--- src/rtl/as_sdc_initiator.sv ---
// ---------------------------------------------------------------------------
// as_sdc_initiator
//
// Autonomous-system side of the shutdown-circuit (SDC) closing interface.
// Turns the AS computer heartbeat into a toggling Watchdog feed, sequences
// the AS_close_SDC request once the SDC logic reports ready, supervises the
// relay feedback, and latches a fault code on any protocol violation.
//
// Ports:
//   clk               in   system clock, all inputs synchronous to it
//   Power_on_Reset    in   asynchronous active-high reset
//   AS_Heartbeat      in   one-cycle heartbeat pulse from the AS computer
//   AS_Close_Request  in   level, AS requests SDC closure
//   AS_Open_Request   in   level, AS requests return to IDLE
//   Fault_Clear       in   pulse, clears a latched fault (FAULT state only)
//   SDC_is_Ready      in   ready indication from the SDC logic
//   To_SDC_relais_fb  in   SDC relay drive feedback
//   Watchdog          out  watchdog square-wave feed
//   AS_close_SDC      out  close request to the SDC logic
//   State             out  FSM state (0 IDLE,1 WAIT_READY,2 CLOSING,3 CLOSED,4 FAULT)
//   SDC_Fault         out  latched fault flag
//   Fault_Code        out  latched fault cause (1 ready timeout, 2 relay
//                          timeout, 3 relay drop, 4 heartbeat lost)
// ---------------------------------------------------------------------------
module as_sdc_initiator #(
   parameter int unsigned WD_HALF_PERIOD = 500,
   parameter int unsigned HB_TIMEOUT     = 2000,
   parameter int unsigned READY_DEBOUNCE = 16,
   parameter int unsigned CLOSE_TIMEOUT  = 1000,
   parameter int unsigned CNT_W          = 16
) (
   input  logic       clk,
   input  logic       Power_on_Reset,
   input  logic       AS_Heartbeat,
   input  logic       AS_Close_Request,
   input  logic       AS_Open_Request,
   input  logic       Fault_Clear,
   input  logic       SDC_is_Ready,
   input  logic       To_SDC_relais_fb,
   output logic       Watchdog,
   output logic       AS_close_SDC,
   output logic [2:0] State,
   output logic       SDC_Fault,
   output logic [2:0] Fault_Code
);

   typedef enum logic [2:0] {
      ST_IDLE       = 3'd0,
      ST_WAIT_READY = 3'd1,
      ST_CLOSING    = 3'd2,
      ST_CLOSED     = 3'd3,
      ST_FAULT      = 3'd4
   } state_t;

   typedef enum logic [2:0] {
      FC_NONE       = 3'd0,
      FC_READY_TO   = 3'd1,
      FC_RELAY_TO   = 3'd2,
      FC_RELAY_DROP = 3'd3,
      FC_HB_LOST    = 3'd4
   } fault_t;

   localparam logic [CNT_W-1:0] C_HB_MAX   = CNT_W'(HB_TIMEOUT);
   localparam logic [CNT_W-1:0] C_WD_LAST  = CNT_W'(WD_HALF_PERIOD - 1);
   localparam logic [CNT_W-1:0] C_RDY_LAST = CNT_W'(READY_DEBOUNCE - 1);
   localparam logic [CNT_W-1:0] C_TO_LAST  = CNT_W'(CLOSE_TIMEOUT - 1);
   localparam logic [CNT_W-1:0] C_CNT_MAX  = '1;

   state_t           r_state;
   fault_t           r_code;
   logic [CNT_W-1:0] r_hb_cnt;
   logic [CNT_W-1:0] r_wd_cnt;
   logic [CNT_W-1:0] r_st_cnt;
   logic [CNT_W-1:0] r_rdy_cnt;
   logic             r_watchdog;
   logic             r_close;
   logic             r_fault;

   state_t           w_next_state;
   fault_t           w_next_code;
   logic             w_hb_ok;
   logic             w_wd_run;
   logic             w_timeout;
   logic             w_rdy_hit;

   assign w_hb_ok   = (r_hb_cnt < C_HB_MAX);
   assign w_wd_run  = w_hb_ok && (r_state != ST_FAULT);
   assign w_timeout = (r_st_cnt >= C_TO_LAST);
   assign w_rdy_hit = SDC_is_Ready && (r_rdy_cnt >= C_RDY_LAST);

   // -----------------------------------------------------------------------
   // Heartbeat supervision. Starts saturated so the heartbeat only counts as
   // present once the first pulse has been seen after reset.
   // -----------------------------------------------------------------------
   // NOTE: sequential state is written with non-blocking assignments only, so
   // every register samples pre-edge values regardless of block ordering.
   always_ff @(posedge clk or posedge Power_on_Reset) begin
      if (Power_on_Reset) begin
         r_hb_cnt <= C_HB_MAX;
      end else if (AS_Heartbeat) begin
         r_hb_cnt <= '0;
      end else if (r_hb_cnt < C_HB_MAX) begin
         r_hb_cnt <= r_hb_cnt + 1'b1;
      end
   end

   // -----------------------------------------------------------------------
   // Watchdog square wave. Restarting from wd_cnt=0 with Watchdog=0 makes the
   // first rising edge land exactly one half-period after the restart.
   // -----------------------------------------------------------------------
   always_ff @(posedge clk or posedge Power_on_Reset) begin
      if (Power_on_Reset) begin
         r_wd_cnt   <= '0;
         r_watchdog <= 1'b0;
      end else if (!w_wd_run) begin
         r_wd_cnt   <= '0;
         r_watchdog <= 1'b0;
      end else if (r_wd_cnt == C_WD_LAST) begin
         r_wd_cnt   <= '0;
         r_watchdog <= ~r_watchdog;
      end else begin
         r_wd_cnt   <= r_wd_cnt + 1'b1;
      end
   end

   // -----------------------------------------------------------------------
   // Next-state logic. Priority inside the active states: heartbeat loss,
   // then timeout / relay drop, then open request, then normal progress.
   // -----------------------------------------------------------------------
   // NOTE: every signal driven here gets a default first, so no path through
   // the case statement can leave a value unassigned and infer a latch.
   always_comb begin
      w_next_state = r_state;
      w_next_code  = FC_NONE;
      case (r_state)
         ST_IDLE: begin
            if (AS_Close_Request && w_hb_ok) begin
               w_next_state = ST_WAIT_READY;
            end
         end
         ST_WAIT_READY: begin
            if (!w_hb_ok) begin
               w_next_state = ST_FAULT;
               w_next_code  = FC_HB_LOST;
            end else if (w_timeout) begin
               w_next_state = ST_FAULT;
               w_next_code  = FC_READY_TO;
            end else if (AS_Open_Request || !AS_Close_Request) begin
               w_next_state = ST_IDLE;
            end else if (w_rdy_hit) begin
               w_next_state = ST_CLOSING;
            end
         end
         ST_CLOSING: begin
            if (!w_hb_ok) begin
               w_next_state = ST_FAULT;
               w_next_code  = FC_HB_LOST;
            end else if (w_timeout) begin
               w_next_state = ST_FAULT;
               w_next_code  = FC_RELAY_TO;
            end else if (AS_Open_Request) begin
               w_next_state = ST_IDLE;
            end else if (To_SDC_relais_fb) begin
               w_next_state = ST_CLOSED;
            end
         end
         ST_CLOSED: begin
            if (!w_hb_ok) begin
               w_next_state = ST_FAULT;
               w_next_code  = FC_HB_LOST;
            end else if (!To_SDC_relais_fb && !AS_Open_Request) begin
               w_next_state = ST_FAULT;
               w_next_code  = FC_RELAY_DROP;
            end else if (AS_Open_Request) begin
               w_next_state = ST_IDLE;
            end
         end
         ST_FAULT: begin
            if (Fault_Clear && !AS_Close_Request && w_hb_ok) begin
               w_next_state = ST_IDLE;
            end
         end
         default: begin
            w_next_state = ST_IDLE;
         end
      endcase
   end

   // -----------------------------------------------------------------------
   // State register, per-state counters and registered outputs. Outputs are
   // decoded from the next state so they change on the same edge as State.
   // -----------------------------------------------------------------------
   always_ff @(posedge clk or posedge Power_on_Reset) begin
      if (Power_on_Reset) begin
         r_state   <= ST_IDLE;
         r_st_cnt  <= '0;
         r_rdy_cnt <= '0;
         r_close   <= 1'b0;
         r_fault   <= 1'b0;
         r_code    <= FC_NONE;
      end else begin
         r_state <= w_next_state;

         if (w_next_state != r_state) begin
            r_st_cnt <= '0;
         end else if (r_st_cnt != C_CNT_MAX) begin
            r_st_cnt <= r_st_cnt + 1'b1;
         end

         // Ready debounce only accumulates while staying in WAIT_READY.
         if ((r_state == ST_WAIT_READY) && (w_next_state == ST_WAIT_READY)
             && SDC_is_Ready) begin
            if (r_rdy_cnt != C_CNT_MAX) begin
               r_rdy_cnt <= r_rdy_cnt + 1'b1;
            end
         end else begin
            r_rdy_cnt <= '0;
         end

         r_close <= (w_next_state == ST_CLOSING);
         r_fault <= (w_next_state == ST_FAULT);

         // The cause is captured on entry to FAULT and frozen until it leaves.
         if ((r_state != ST_FAULT) && (w_next_state == ST_FAULT)) begin
            r_code <= w_next_code;
         end else if (w_next_state != ST_FAULT) begin
            r_code <= FC_NONE;
         end
      end
   end

   assign Watchdog     = r_watchdog;
   assign AS_close_SDC = r_close;
   assign State        = r_state;
   assign SDC_Fault    = r_fault;
   assign Fault_Code   = r_code;

endmodule

--- config.mk ---
export PLATFORM = asap7
export DESIGN_NAME = as_sdc_initiator
export DESIGN_NICKNAME = d
export VERILOG_FILES = /design/src/rtl/as_sdc_initiator.sv
export SDC_FILE = /design/constraint.sdc
export NUM_CORES = 1
export LEC_CHECK = 0
export BUFFER_PORTS_ARGS = -buffer_cell BUFx2_ASAP7_75t_R
export CAP_MARGIN = 20
export CORE_ASPECT_RATIO = 0.8
export CORE_UTILIZATION = 32
export CORNER = BC
export CTS_CLUSTER_DIAMETER = 20
export DETAILED_ROUTE_END_ITERATION = 16
export HOLD_SLACK_MARGIN = 10.0
export PLACE_DENSITY = 0.5
export SLEW_MARGIN = 20
export SYNTH_ARGS = -nofsm -noshare
export SYNTH_HDL_FRONTEND = slang
export SYNTH_SLANG_ARGS = --single-unit
--- constraint.sdc ---
# times in ps, capacitances in fF
create_clock -name clk -period 260 [get_ports clk]
set_input_delay 13 -clock clk [delete_from_list [all_inputs] [get_ports clk]]
set_output_delay 13 -clock clk [all_outputs]
set_load 1 [all_outputs]
**Word level (Yosys, flattened, before mapping)**

Index checks and enable logic that the tools add are counted.

- $add $sub $neg: 4
- $lt $le $gt $ge: 3
- Equality and inequality tests: 15
- Mux-type cells: 33
- Bitwise gates (word level): 1
- Reductions and logical operators: 17

Operators by type and width:

| cell | number |
|---|---|
| 2-to-1 mux 16 bit | 8 |
| adder 16 x 1 -> 16 bit (second input constant) | 4 |
| 2-to-1 mux 3 bit | 18 |
| != test 16 bit (second input constant) | 2 |
| == test 16 x 9 -> 1 bit (second input constant) | 1 |
| >= comparator 16 x 10 -> 1 bit (second input constant) | 1 |
| >= comparator 16 x 4 -> 1 bit (second input constant) | 1 |
| < comparator 16 x 11 -> 1 bit (second input constant) | 1 |
| case mux 3 bit (5 select lines) | 1 |
| == test 3 x 2 -> 1 bit (second input constant) | 3 |
| logical AND 1 bit | 9 |
| case mux 3 bit (3 select lines) | 1 |
| == test 3 x 1 -> 1 bit (second input constant) | 2 |
| == test 3 bit (second input constant) | 2 |
| != test 3 bit (second input constant) | 2 |
| nonzero test 2 bit | 3 |
| 2-to-1 mux 2 bit | 2 |
| != test 2 x 1 -> 1 bit (second input constant) | 2 |
| zero test 1 bit | 3 |
| zero test 3 bit | 1 |
| 2-to-1 mux 1 bit | 3 |
| != test 3 bit | 1 |
| logical OR 1 bit | 1 |
| NOT 1 bit | 1 |

- Bits in registers: 73
- Input port bits: 8
- Output and inout bits: 9
- Word-level logic and storage cells: 82

**Longest topological paths before layout**

Gate-level depths: netlist of run 1.

- Depth after elaboration: 11
- Depth in mapped cells: 9
- Gate-level depth less buffers: 6

**Least setup slack after synthesis of run 1**

Ideal clock, no wire load.

- Kind: register -> register
- Start point: register r_wd_cnt[0]
- End point: register r_wd_cnt[15]
- Setup time: 14.6 ps
- Data arrival time: 231.2 ps
- Data required time: 245.4 ps
- Setup slack: 14.2 ps
- Stages on the path, launching flop included: 7
- Buffers on the path: 0
- Clock period less this slack: 245.8 ps
- Cell sequence: DFFASRHQNx1 -> OR5x1 -> OR5x1 -> OR2x2 -> OR4x1 -> XOR2x2 -> AND2x2

- Cells in the longest elaborated chain, start to end: 3
- Elaborated cells between the ends (all ways): 4
- Those cells by class: 1 x add/sub; 1 x eq/ne; 2 x mux

RTL lines:

| item | line | RTL |
|---|---|---|
| start, declared | 72 | `logic [CNT_W-1:0] r_wd_cnt;` |
| start signal, assigned | 122 | `r_wd_cnt <= r_wd_cnt + 1'b1;` |
| adder 16 x 1 -> 16 bit / == test 16 x 9 -> 1 bit (equally long branches) | 122, 118 |  |
| 2-to-1 mux 16 bit (*) | 118 | `end else if (r_wd_cnt == C_WD_LAST) begin` |
| 2-to-1 mux 16 bit (*) | 115 | `end else if (!w_wd_run) begin` |

Every way passes the cells marked *; elsewhere a longest branch is shown, timed or not.
A chain may end at the register's enable or synchronous reset.

**Final worst setup path of run 1**

- Start point: register r_st_cnt[8]
- End point: register r_st_cnt[1]

- Cells in the longest elaborated chain, start to end: 6
- Elaborated cells between the ends (all ways): 10
- Those cells by class: 1 x order compare; 2 x eq/ne; 6 x mux; 1 x reduce/logical

RTL lines:

| item | line | RTL |
|---|---|---|
| start, declared | 73 | `logic [CNT_W-1:0] r_st_cnt;` |
| start signal, assigned | 207 | `r_st_cnt <= r_st_cnt + 1'b1;` |
| >= comparator 16 x 10 -> 1 bit (*) | 88 | `assign w_timeout = (r_st_cnt >= C_TO_LAST);` |
| 2-to-1 mux 3 bit, on equally long branches | 158, 145 |  |
| 2-to-1 mux 3 bit, on equally long branches | 155, 142 |  |
| case mux 3 bit (5 select lines) (*) | 135 | `case (r_state)` |
| net w_next_state[1] | 79 | `state_t w_next_state;` |
| != test 3 bit (*) | 204 | `if (w_next_state != r_state) begin` |
| 2-to-1 mux 16 bit / nonzero test 2 bit (equally long branches) | -- |  |

The timed path passes the listed nets; every way through them passes the cells marked *.

==> flow_metrics.py, run 1 <==
metrics = {
    "critical_path": {
        "critPathKind": "flop to flop",
        "cp_slowest_cell": "DFFASRHQNx1",
        "r2r.worst_path.cells": 6,
        "start_kind": "flop",
        "worst_path_largest_cell_delay_ps": 47,
        "crit_start": "r_st_cnt[8]",
        "cp.buffers_inverters": 0,
        "cp.depth": 6,
        "critPathRequiredTime_ps": 301,
        "endpoint_kind": "flop",
        "path_common_cell": "OA211x2",
        "path_delay_family": "compound AO/OA/AOI/OAI gates",
        "path_cells": "OR5x2, AO21x1, OA211x2, OA21x2, OA211x2, OA211x2",
        "r2r_start": "r_st_cnt[8]",
        "cp_max_fo": 16,
        "crit_arrival_ps": 292,
    },
    "clocking": {
        "clock_latency_ps": 46,
        "cts_hold_buf": 9,
        "clock_path_buffers": 2,
        "htreeDepth": 3,
        "root_buffer": "BUFx4",
        "clock-sinks": 60,
        "post_cts_resized": 0,
        "postCtsSetupBuffers": 0,
        "clk_pin_slew_ps": 16,
        "cts_tree": "done",
        "cts_buffers": 9,
    },
    "grt": {
        "grt_usage_pct": 5.44,
        "grt_max_degree": 35,
        "grt-ovfl-total": 0,
        "grt_pass1_vias": 2936,
        "grt_pass1_wl_um": 1390,
    },
    "routing": {
        "postRouteAntennaNets": 0,
        "wl_m4_um": 49,
        "wl_m2_um": 370,
        "drtIter0Drc": 75,
        "wl_per_cell_um": 1.70,
        "wirelength_um": 831,
        "via_per_inst": 6.37,
        "highest_layer": "M5",
        "vias": 3113,
        "drc": 0,
        "first_pass_iters": 3,
        "m3WireLength_um": 396,
    },
    "sta": {
        "skew_ps": 2.60,
        "max_freq_mhz": 3980,
        "min_period_ps": 251,
        "worst_pin_slew_ps": 100,
        "finalMaxSlewViolations": 0,
        "max_slew_margin_pct": 68.7,
        "rsz0062_at_grt": "false",
        "hold_violations": 0,
        "finalSetupTns_ps": 0,
        "setup_viol": 0,
        "period_share_pct": 96.7,
    },
    "floorplan": {
        "dieArea_um2": 197,
        "io_pins": 17,
        "die_h_um": 12.7,
        "initial_core_util_pct": 32.8,
        "rows": 39,
        "coreArea_um2": 141,
        "fp.dieW_um": 15.4,
    },
    "synthesis": {
        "synthTopCellsByCount": "60 x DFFASRHQNx1, 30 x AND3x1, 23 x OR3x1",
        "ys_warn_count": 1,
        "synth_most_common_cell": "DFFASRHQNx1",
        "ys_types": 33,
        "synthTopCellsByArea": "DFFASRHQNx1 49%, AND3x1 5.7%, OR3x1 4.4%",
        "ys_seq_area_share_pct": 49.2,
        "synth_seq_cells": 60,
        "syn_area_um2": 46.2,
        "synth-main-ff-cell": "DFFASRHQNx1",
        "yosysTopAreaCell": "DFFASRHQNx1",
        "syn_area_per_cell_um2": 0.153,
        "synthCells": 302,
        "synth_top_area_share_pct": 49.2,
        "async_reset_ff_share_pct": 100,
    },
    "final_layout": {
        "nets": 415,
        "final_util_pct": 39.3,
        "drive_gt1_share_pct": 31.9,
        "diodes": 0,
        "area_growth_pct": 20.0,
    },
    "status": {
        "outcome": "finished, final reports clean",
    },
    "pwr": {
        "power.density_nw_per_um2": 12900,
        "finalPower_mw": 0.713,
        "vdd_drop_max_mv": 3.68,
        "p_leak_nw": 28.0,
    },
    "placement": {
        "dpl.hpwl_um": 591,
        "place.port_buffers": 16,
        "gp_congestion": 0.543,
    },
    "hold_path": {
        "min_path_type": "input pin to asynchronous set/reset pin",
    },
    "run": {
        "cap_violations": 0,
    },
}
## per-stage QoR
step,instance area (µm²),hold WS [ps],cells,setup slack (ps)
2_1_floorplan,48.8,25.9,361,14.2
3_3_place_gp,53.1,29.0,465,16.2
3_5_place_dp,53.1,28.2,465,12.8
4_1_cts,55.4,10.1,489,10.1
5_1_grt,55.4,10.3,489,1.47
6_report,55.4,8.55,489,8.66
## state kept, by name (all words and copies together), names as in the netlist
signal,cells
AS_close_SDC,1
Watchdog,1
r_wd_cnt,16
State,2
r_hb_cnt,16
r_rdy_cnt,4
Fault_Code,3
SDC_Fault,1
r_st_cnt,16
## final timing paths
| check | slack, ps | endpoint |
|---|---|---|
| worst max-delay path | 9 | r_st_cnt[1] |
| worst min-delay path | 9 | Fault_Code[2] |
| worst max register to register | 9 | r_st_cnt[1] |
| worst min register to register | 39 | Fault_Code[1] |
| max in group asynchronous | 187 | r_rdy_cnt[3] |
| min in group clk | 12 | r_rdy_cnt[2] |
## cells in the final DEF, fill, tap and decap left out, drive strengths merged
| master | n |
|---|---|
| AO32 | 2 |
| TIEHI | 60 |
| OA211 | 5 |
| XNOR2 | 6 |
| BUF | 60 |
| XOR2 | 11 |
| OR2 | 8 |
| INV | 25 |
| AO21 | 6 |
| AND5 | 4 |
| AOI21 | 2 |
| OA21 | 7 |
| OR3 | 24 |
| NAND2 | 22 |
| AOI211 | 1 |
| AND2 | 15 |
| AOI22 | 1 |
| NOR3 | 2 |
| DFFASRHQN | 60 |
| OR4 | 8 |
| AND3 | 40 |
| NOR2 | 10 |
| OAI22 | 3 |
| OR5 | 8 |
| OAI21 | 9 |
| AND4 | 12 |
## where the power goes
part           switching, mW  leakage [nW]  internal, mW
Sequential            0.0291          6.17         0.257
Clock                  0.131          1.32         0.140
Combinational         0.0711          20.5        0.0837
## final cells by class
type / count / area [µm²]
fillers: 703 / 85.6
tie cells: 60 / 2.62
multi-input cells: 206 / 21.2
repair buffers: 48 / 3.89
well taps: 78 / 2.27
inverters: 22 / 0.991
clock buffers: 12 / 1.44
clock inverters: 3 / 0.248
flip-flops and latches: 60 / 22.7
## routing by layer
metal,up-vias,global-route usage [%]
M7,-,0
M6,0,0
M5,0,1.30
M4,21,2.04
M3,110,10.1
M2,1768,13.4
M1,1214,-
## cell families after synthesis
logic type	after synthesis	share of synthesized area [%]
flops	60	49.2
xor+xnor	17	5.90
buf+inv	35	4.77
compound gates	36	8.87
simple gates	153	31.1
other cells	1	0.0947
## tightest hold or removal path: stages
cell and delay, ps:
BUFx2 10, BUFx2 12, BUFx2 13, INVx2 31
(Power assumes the default switching activity.)
==> run 2: changes to the inputs <==
- CORE_MARGIN: not set -> 1.5
- clock period: 260 -> 300 ps (I/O delays scaled with it)
==> flow_metrics.py, run 2 (synthesized netlist as in run 1, its figures left out) <==
metrics = {
    "sta": {
        "max_slew_margin_pct": 56.8,
        "skew_ps": 3.32,
        "min_period_ps": 268,
        "max_freq_mhz": 3730,
        "finalSetupTns_ps": 0,
        "period_share_pct": 89.4,
        "worst_pin_slew_ps": 138,
        "setup_viol": 0,
        "finalMaxSlewViolations": 0,
        "rsz0062_at_grt": "false",
        "hold_violations": 0,
    },
    "clocking": {
        "htreeDepth": 3,
        "cts_hold_buf": 12,
        "root_buffer": "BUFx4",
        "cts_buffers": 9,
        "clock_path_buffers": 2,
        "clk_pin_slew_ps": 17,
        "clock-sinks": 60,
        "cts_tree": "done",
        "postCtsSetupBuffers": 0,
        "clock_latency_ps": 47,
        "post_cts_resized": 0,
    },
    "critical_path": {
        "worst_path_largest_cell_delay_ps": 53,
        "path_delay_family": "compound AO/OA/AOI/OAI gates",
        "crit_arrival_ps": 309,
        "cp_slowest_cell": "DFFASRHQNx1",
        "crit_start": "r_st_cnt[6]",
        "path_common_cell": "OA211x2",
        "critPathKind": "flop to flop",
        "cp.buffers_inverters": 0,
        "endpoint_kind": "flop",
        "start_kind": "flop",
        "critPathRequiredTime_ps": 341,
        "cp_max_fo": 16,
        "path_cells": "OR5x2, AO21x1, OA211x2, OA21x2, OA211x2, OA211x2",
        "r2r_start": "r_st_cnt[6]",
    },
    "grt": {
        "grt_max_degree": 40,
        "grt-ovfl-total": 0,
        "grt_pass1_vias": 2831,
        "grt_usage_pct": 4.60,
        "grt_pass1_wl_um": 1350,
    },
    "routing": {
        "postRouteAntennaNets": 0,
        "wl_per_cell_um": 1.72,
        "drc": 0,
        "drtIter0Drc": 72,
        "vias": 3056,
        "first_pass_iters": 2,
        "via_per_inst": 6.46,
        "wirelength_um": 813,
    },
    "pwr": {
        "power.density_nw_per_um2": 12000,
        "vdd_drop_max_mv": 3.15,
        "p_leak_nw": 25.9,
    },
    "status": {
        "outcome": "finished, final reports clean",
    },
    "final_layout": {
        "drive_gt1_share_pct": 29.1,
        "diodes": 0,
        "finalInstanceArea_um2": 54.2,
        "top_regs": "r_hb_cnt (16), r_st_cnt (16), r_wd_cnt (16)",
        "final_cell_mix": "60 x DFFASRHQNx1, 60 x TIEHIx1, 30 x AND3x1, 28 x BUFx2, 23 x OR3x1",
        "nets": 398,
        "area_growth_pct": 17.4,
    },
    "floorplan": {
        "die_h_um": 13.7,
        "io_pins": 17,
        "fp.dieW_um": 16.4,
        "dieArea_um2": 226,
        "initial_core_util_pct": 32.8,
        "rows": 39,
        "coreArea_um2": 141,
    },
    "hold_path": {
        "min_path_type": "input pin to flop",
        "min-delay-start": "AS_Heartbeat",
    },
    "run": {
        "cap_violations": 0,
    },
    "placement": {
        "dpl_cell_area_um2": 51.3,
        "place.port_buffers": 16,
        "gp_congestion": 0.534,
        "dpl.hpwl_um": 560,
    },
}
[run 2: changes by cell type in the layout (fill, tap and decap cells not counted)]
cell / change
BUFx12: +3
BUFx2: +3
INVx4: -1
INVx5: +2
BUFx6f: -1
INVx3: -1
BUFx3: -19
BUFx8: -2
[run 2: path summary, 6_finish.rpt]
path	end	slack, ps	cells after the start
worst max-delay path	r_st_cnt[5]	32	6
worst max register to register	r_st_cnt[5]	32	6
worst min-delay path	r_hb_cnt[11]	17	5
min in group asynchronous	r_wd_cnt[13]	18	4
max in group asynchronous	r_st_cnt[0]	204	5
worst min register to register	r_hb_cnt[13]	40	1
[run 2: final cells by class]
type / instances / area (µm²)
fillers: 710 / 86.8
flip-flops and latches: 60 / 22.7
multi-input cells: 206 / 21.2
tie cells: 60 / 2.62
repair buffers: 31 / 2.30
well taps: 78 / 2.27
clock buffers: 13 / 1.79
inverters: 22 / 0.991
clock inverters: 3 / 0.292
[run 2: stage by stage]
stage               cells  hold slack [ps]  worst slack (ps)  power [mW]  util, %
floorplan             361             27.9              54.2       0.357        -
global placement      445             30.4              35.3       0.371     36.4
detailed placement    445             30.7              34.4       0.371     36.4
CTS                   473             15.3              32.2       0.656     38.5
global route          473             15.4              22.8       0.675     38.5
finish                473             16.6              31.7       0.652     38.5
[run 2: power by group]
group / internal (mW) / switching, mW
Combinational: 0.0614 / 0.0509
Clock: 0.160 / 0.123
Sequential: 0.223 / 0.0336
Total: 0.444 / 0.207
[run 2: tightest hold or removal path: stages]
cell and delay (ps):
BUFx2 10, BUFx2 11, BUFx2 13, BUFx2 18, NOR2x1 8
[run 2: layer usage]
| layer | GRT usage [%] | vias to the layer above | wire length, µm |
|---|---|---|---|
| M1 | - | 1181 | - |
| M6 | 0 | 0 | 0 |
| M4 | 2.25 | 23 | 55 |
| M7 | 0 | - | 0 |
| M5 | 1.12 | 0 | 17 |
| M2 | 11.2 | 1745 | 367 |
| M3 | 8.18 | 107 | 372 |
==> run 3: changes to the inputs <==
- PLACE_DENSITY: 0.5 -> not set
==> flow_metrics.py, run 3 (synthesized netlist as in run 1, its figures left out) <==
metrics = {
    "grt": {
        "grt_max_degree": 38,
        "grt_usage_pct": 4.29,
        "grt-ovfl-total": 0,
        "grt_pass1_wl_um": 1290,
        "grt_pass1_vias": 2751,
    },
    "clocking": {
        "postCtsSetupBuffers": 0,
        "clock_path_buffers": 2,
        "root_buffer": "BUFx4",
        "clock-sinks": 60,
        "cts_buffers": 9,
        "cts_tree": "done",
        "clock_latency_ps": 46,
        "htreeDepth": 3,
        "clk_pin_slew_ps": 14,
    },
    "final_layout": {
        "top_regs": "r_hb_cnt (16), r_st_cnt (16), r_wd_cnt (16)",
        "final_util_pct": 38.0,
        "area_growth_pct": 15.9,
        "nets": 395,
        "final_cell_mix": "60 x DFFASRHQNx1, 60 x TIEHIx1, 30 x AND3x1, 25 x BUFx2, 23 x OR3x1",
        "diodes": 0,
        "drive_gt1_share_pct": 28.0,
    },
    "critical_path": {
        "cp_max_fo": 16,
        "worst_path_largest_cell_delay_ps": 51,
        "r2r-end": "r_st_cnt[1]",
        "crit_arrival_ps": 306,
        "start_kind": "flop",
        "path_delay_family": "compound AO/OA/AOI/OAI gates",
        "r2r_setup_slack_ps": 34,
        "r2r.worst_path.cells": 6,
        "crit_path_end": "r_st_cnt[1]",
        "critPathRequiredTime_ps": 340,
        "critPathKind": "flop to flop",
        "cp.depth": 6,
        "cp_slowest_cell": "DFFASRHQNx1",
        "path_cells": "OR5x2, AO21x1, OA211x2, OA21x2, OA211x2, OA211x2",
        "crit_start": "r_st_cnt[7]",
        "endpoint_kind": "flop",
        "cp.buffers_inverters": 0,
        "r2r_start": "r_st_cnt[7]",
        "path_common_cell": "OA211x2",
    },
    "sta": {
        "finalMaxSlewViolations": 0,
        "worst_pin_slew_ps": 132,
        "max_freq_mhz": 3760,
        "setup_viol": 0,
        "period_share_pct": 88.8,
        "min_period_ps": 266,
        "rsz0062_at_grt": "false",
        "skew_ps": 3.00,
        "setup_slack_ps": 33.7,
        "max_slew_margin_pct": 58.8,
        "finalSetupTns_ps": 0,
        "hold_violations": 0,
    },
    "floorplan": {
        "rows": 39,
        "die_h_um": 13.7,
        "dieArea_um2": 226,
        "initial_core_util_pct": 32.8,
        "coreArea_um2": 141,
        "io_pins": 17,
        "fp.dieW_um": 16.4,
    },
    "routing": {
        "wirelength_um": 770,
        "highest_layer": "M5",
        "wl_m2_um": 331,
        "drtIter0Drc": 94,
        "via_per_inst": 6.57,
        "wl_m4_um": 43,
        "drc": 0,
        "first_pass_iters": 4,
        "postRouteAntennaNets": 0,
        "vias": 3070,
        "m3WireLength_um": 373,
        "wl_per_cell_um": 1.65,
    },
    "status": {
        "outcome": "finished, final reports clean",
    },
    "placement": {
        "place_worst_setup_slack_ps": 39.7,
        "gp_congestion": 0.530,
        "dpl.hpwl_um": 541,
        "place.port_buffers": 16,
    },
    "pwr": {
        "p_leak_nw": 25.3,
        "power.density_nw_per_um2": 11200,
        "vdd_drop_max_mv": 2.96,
    },
    "hold_path": {
        "hold_path_depth": 4,
        "min_path_type": "input pin to flop",
    },
    "run": {
        "cap_violations": 0,
    },
}
==> run 3: cell types whose count changed in the layout (fill, tap and decap cells not counted) <==
cell / delta
BUFx12: -1
BUFx2: -3
INVx5: -2
INVx4: -1
INVx3: +1
==> run 3: how the worst min path moves through the flow <==
stage	startpoint	to	slack, ps
after floorplan	AS_Heartbeat	r_hb_cnt[10]	28
after global placement	AS_Heartbeat	r_hb_cnt[10]	30
after detailed placement	AS_Heartbeat	r_hb_cnt[10]	30
after CTS	Fault_Clear	Fault_Code[1]	11
after global routing	Fault_Clear	Fault_Code[1]	10
final	Fault_Clear	Fault_Code[2]	12
==> run 3: layer usage <==
metal	up-vias	GRT usage (%)
M1	1172	-
M2	1741	10.5
M3	129	7.77
M4	28	1.58
M5	0	1.27
M6	0	0
M7	-	0
==> run 3: final cells by class <==
cell class | instances | area (µm²)
Fill cell | 685 | 87.5
Sequential cell | 60 | 22.7
Multi-Input combinational cell | 206 | 21.2
Tie cell | 60 | 2.62
Tap cell | 78 | 2.27
Timing Repair Buffer | 28 | 2.08
Clock buffer | 12 | 1.56
Inverter | 22 | 0.991
Clock inverter | 1 | 0.0729
==> run 3: stage by stage <==
stage	area [µm²]	total power, mW	hold slack [ps]	cells
final	53.6	0.602	11.6	467
after global routing	53.6	0.627	10.3	467
after CTS	53.6	0.607	10.6	467
after detailed placement	51.3	0.370	29.7	445
after global placement	51.3	0.369	29.7	445
after floorplan	48.8	0.357	27.9	361
==> run 3: what timing repair did <==
action                                  in CTS  in global routing
endpoints found under the setup margin       0                  0
hold buffers                                 9                  0
endpoints found under the hold margin       45                  0
gates resized for setup                      0                  0
==> run 3: worst register-to-register path: stages, from the launching register on <==
cell and delay [ps]:
DFFASRHQNx1 51, OR5x2 50, AO21x1 25, OA211x2 36, OA21x2 21, OA211x2 37
OA211x2 43
==> run 3: power breakdown <==
| part | switching [mW] | internal [mW] |
|---|---|---|
| logic | 0.0512 | 0.0610 |
| registers | 0.0322 | 0.223 |
| clock network | 0.102 | 0.132 |
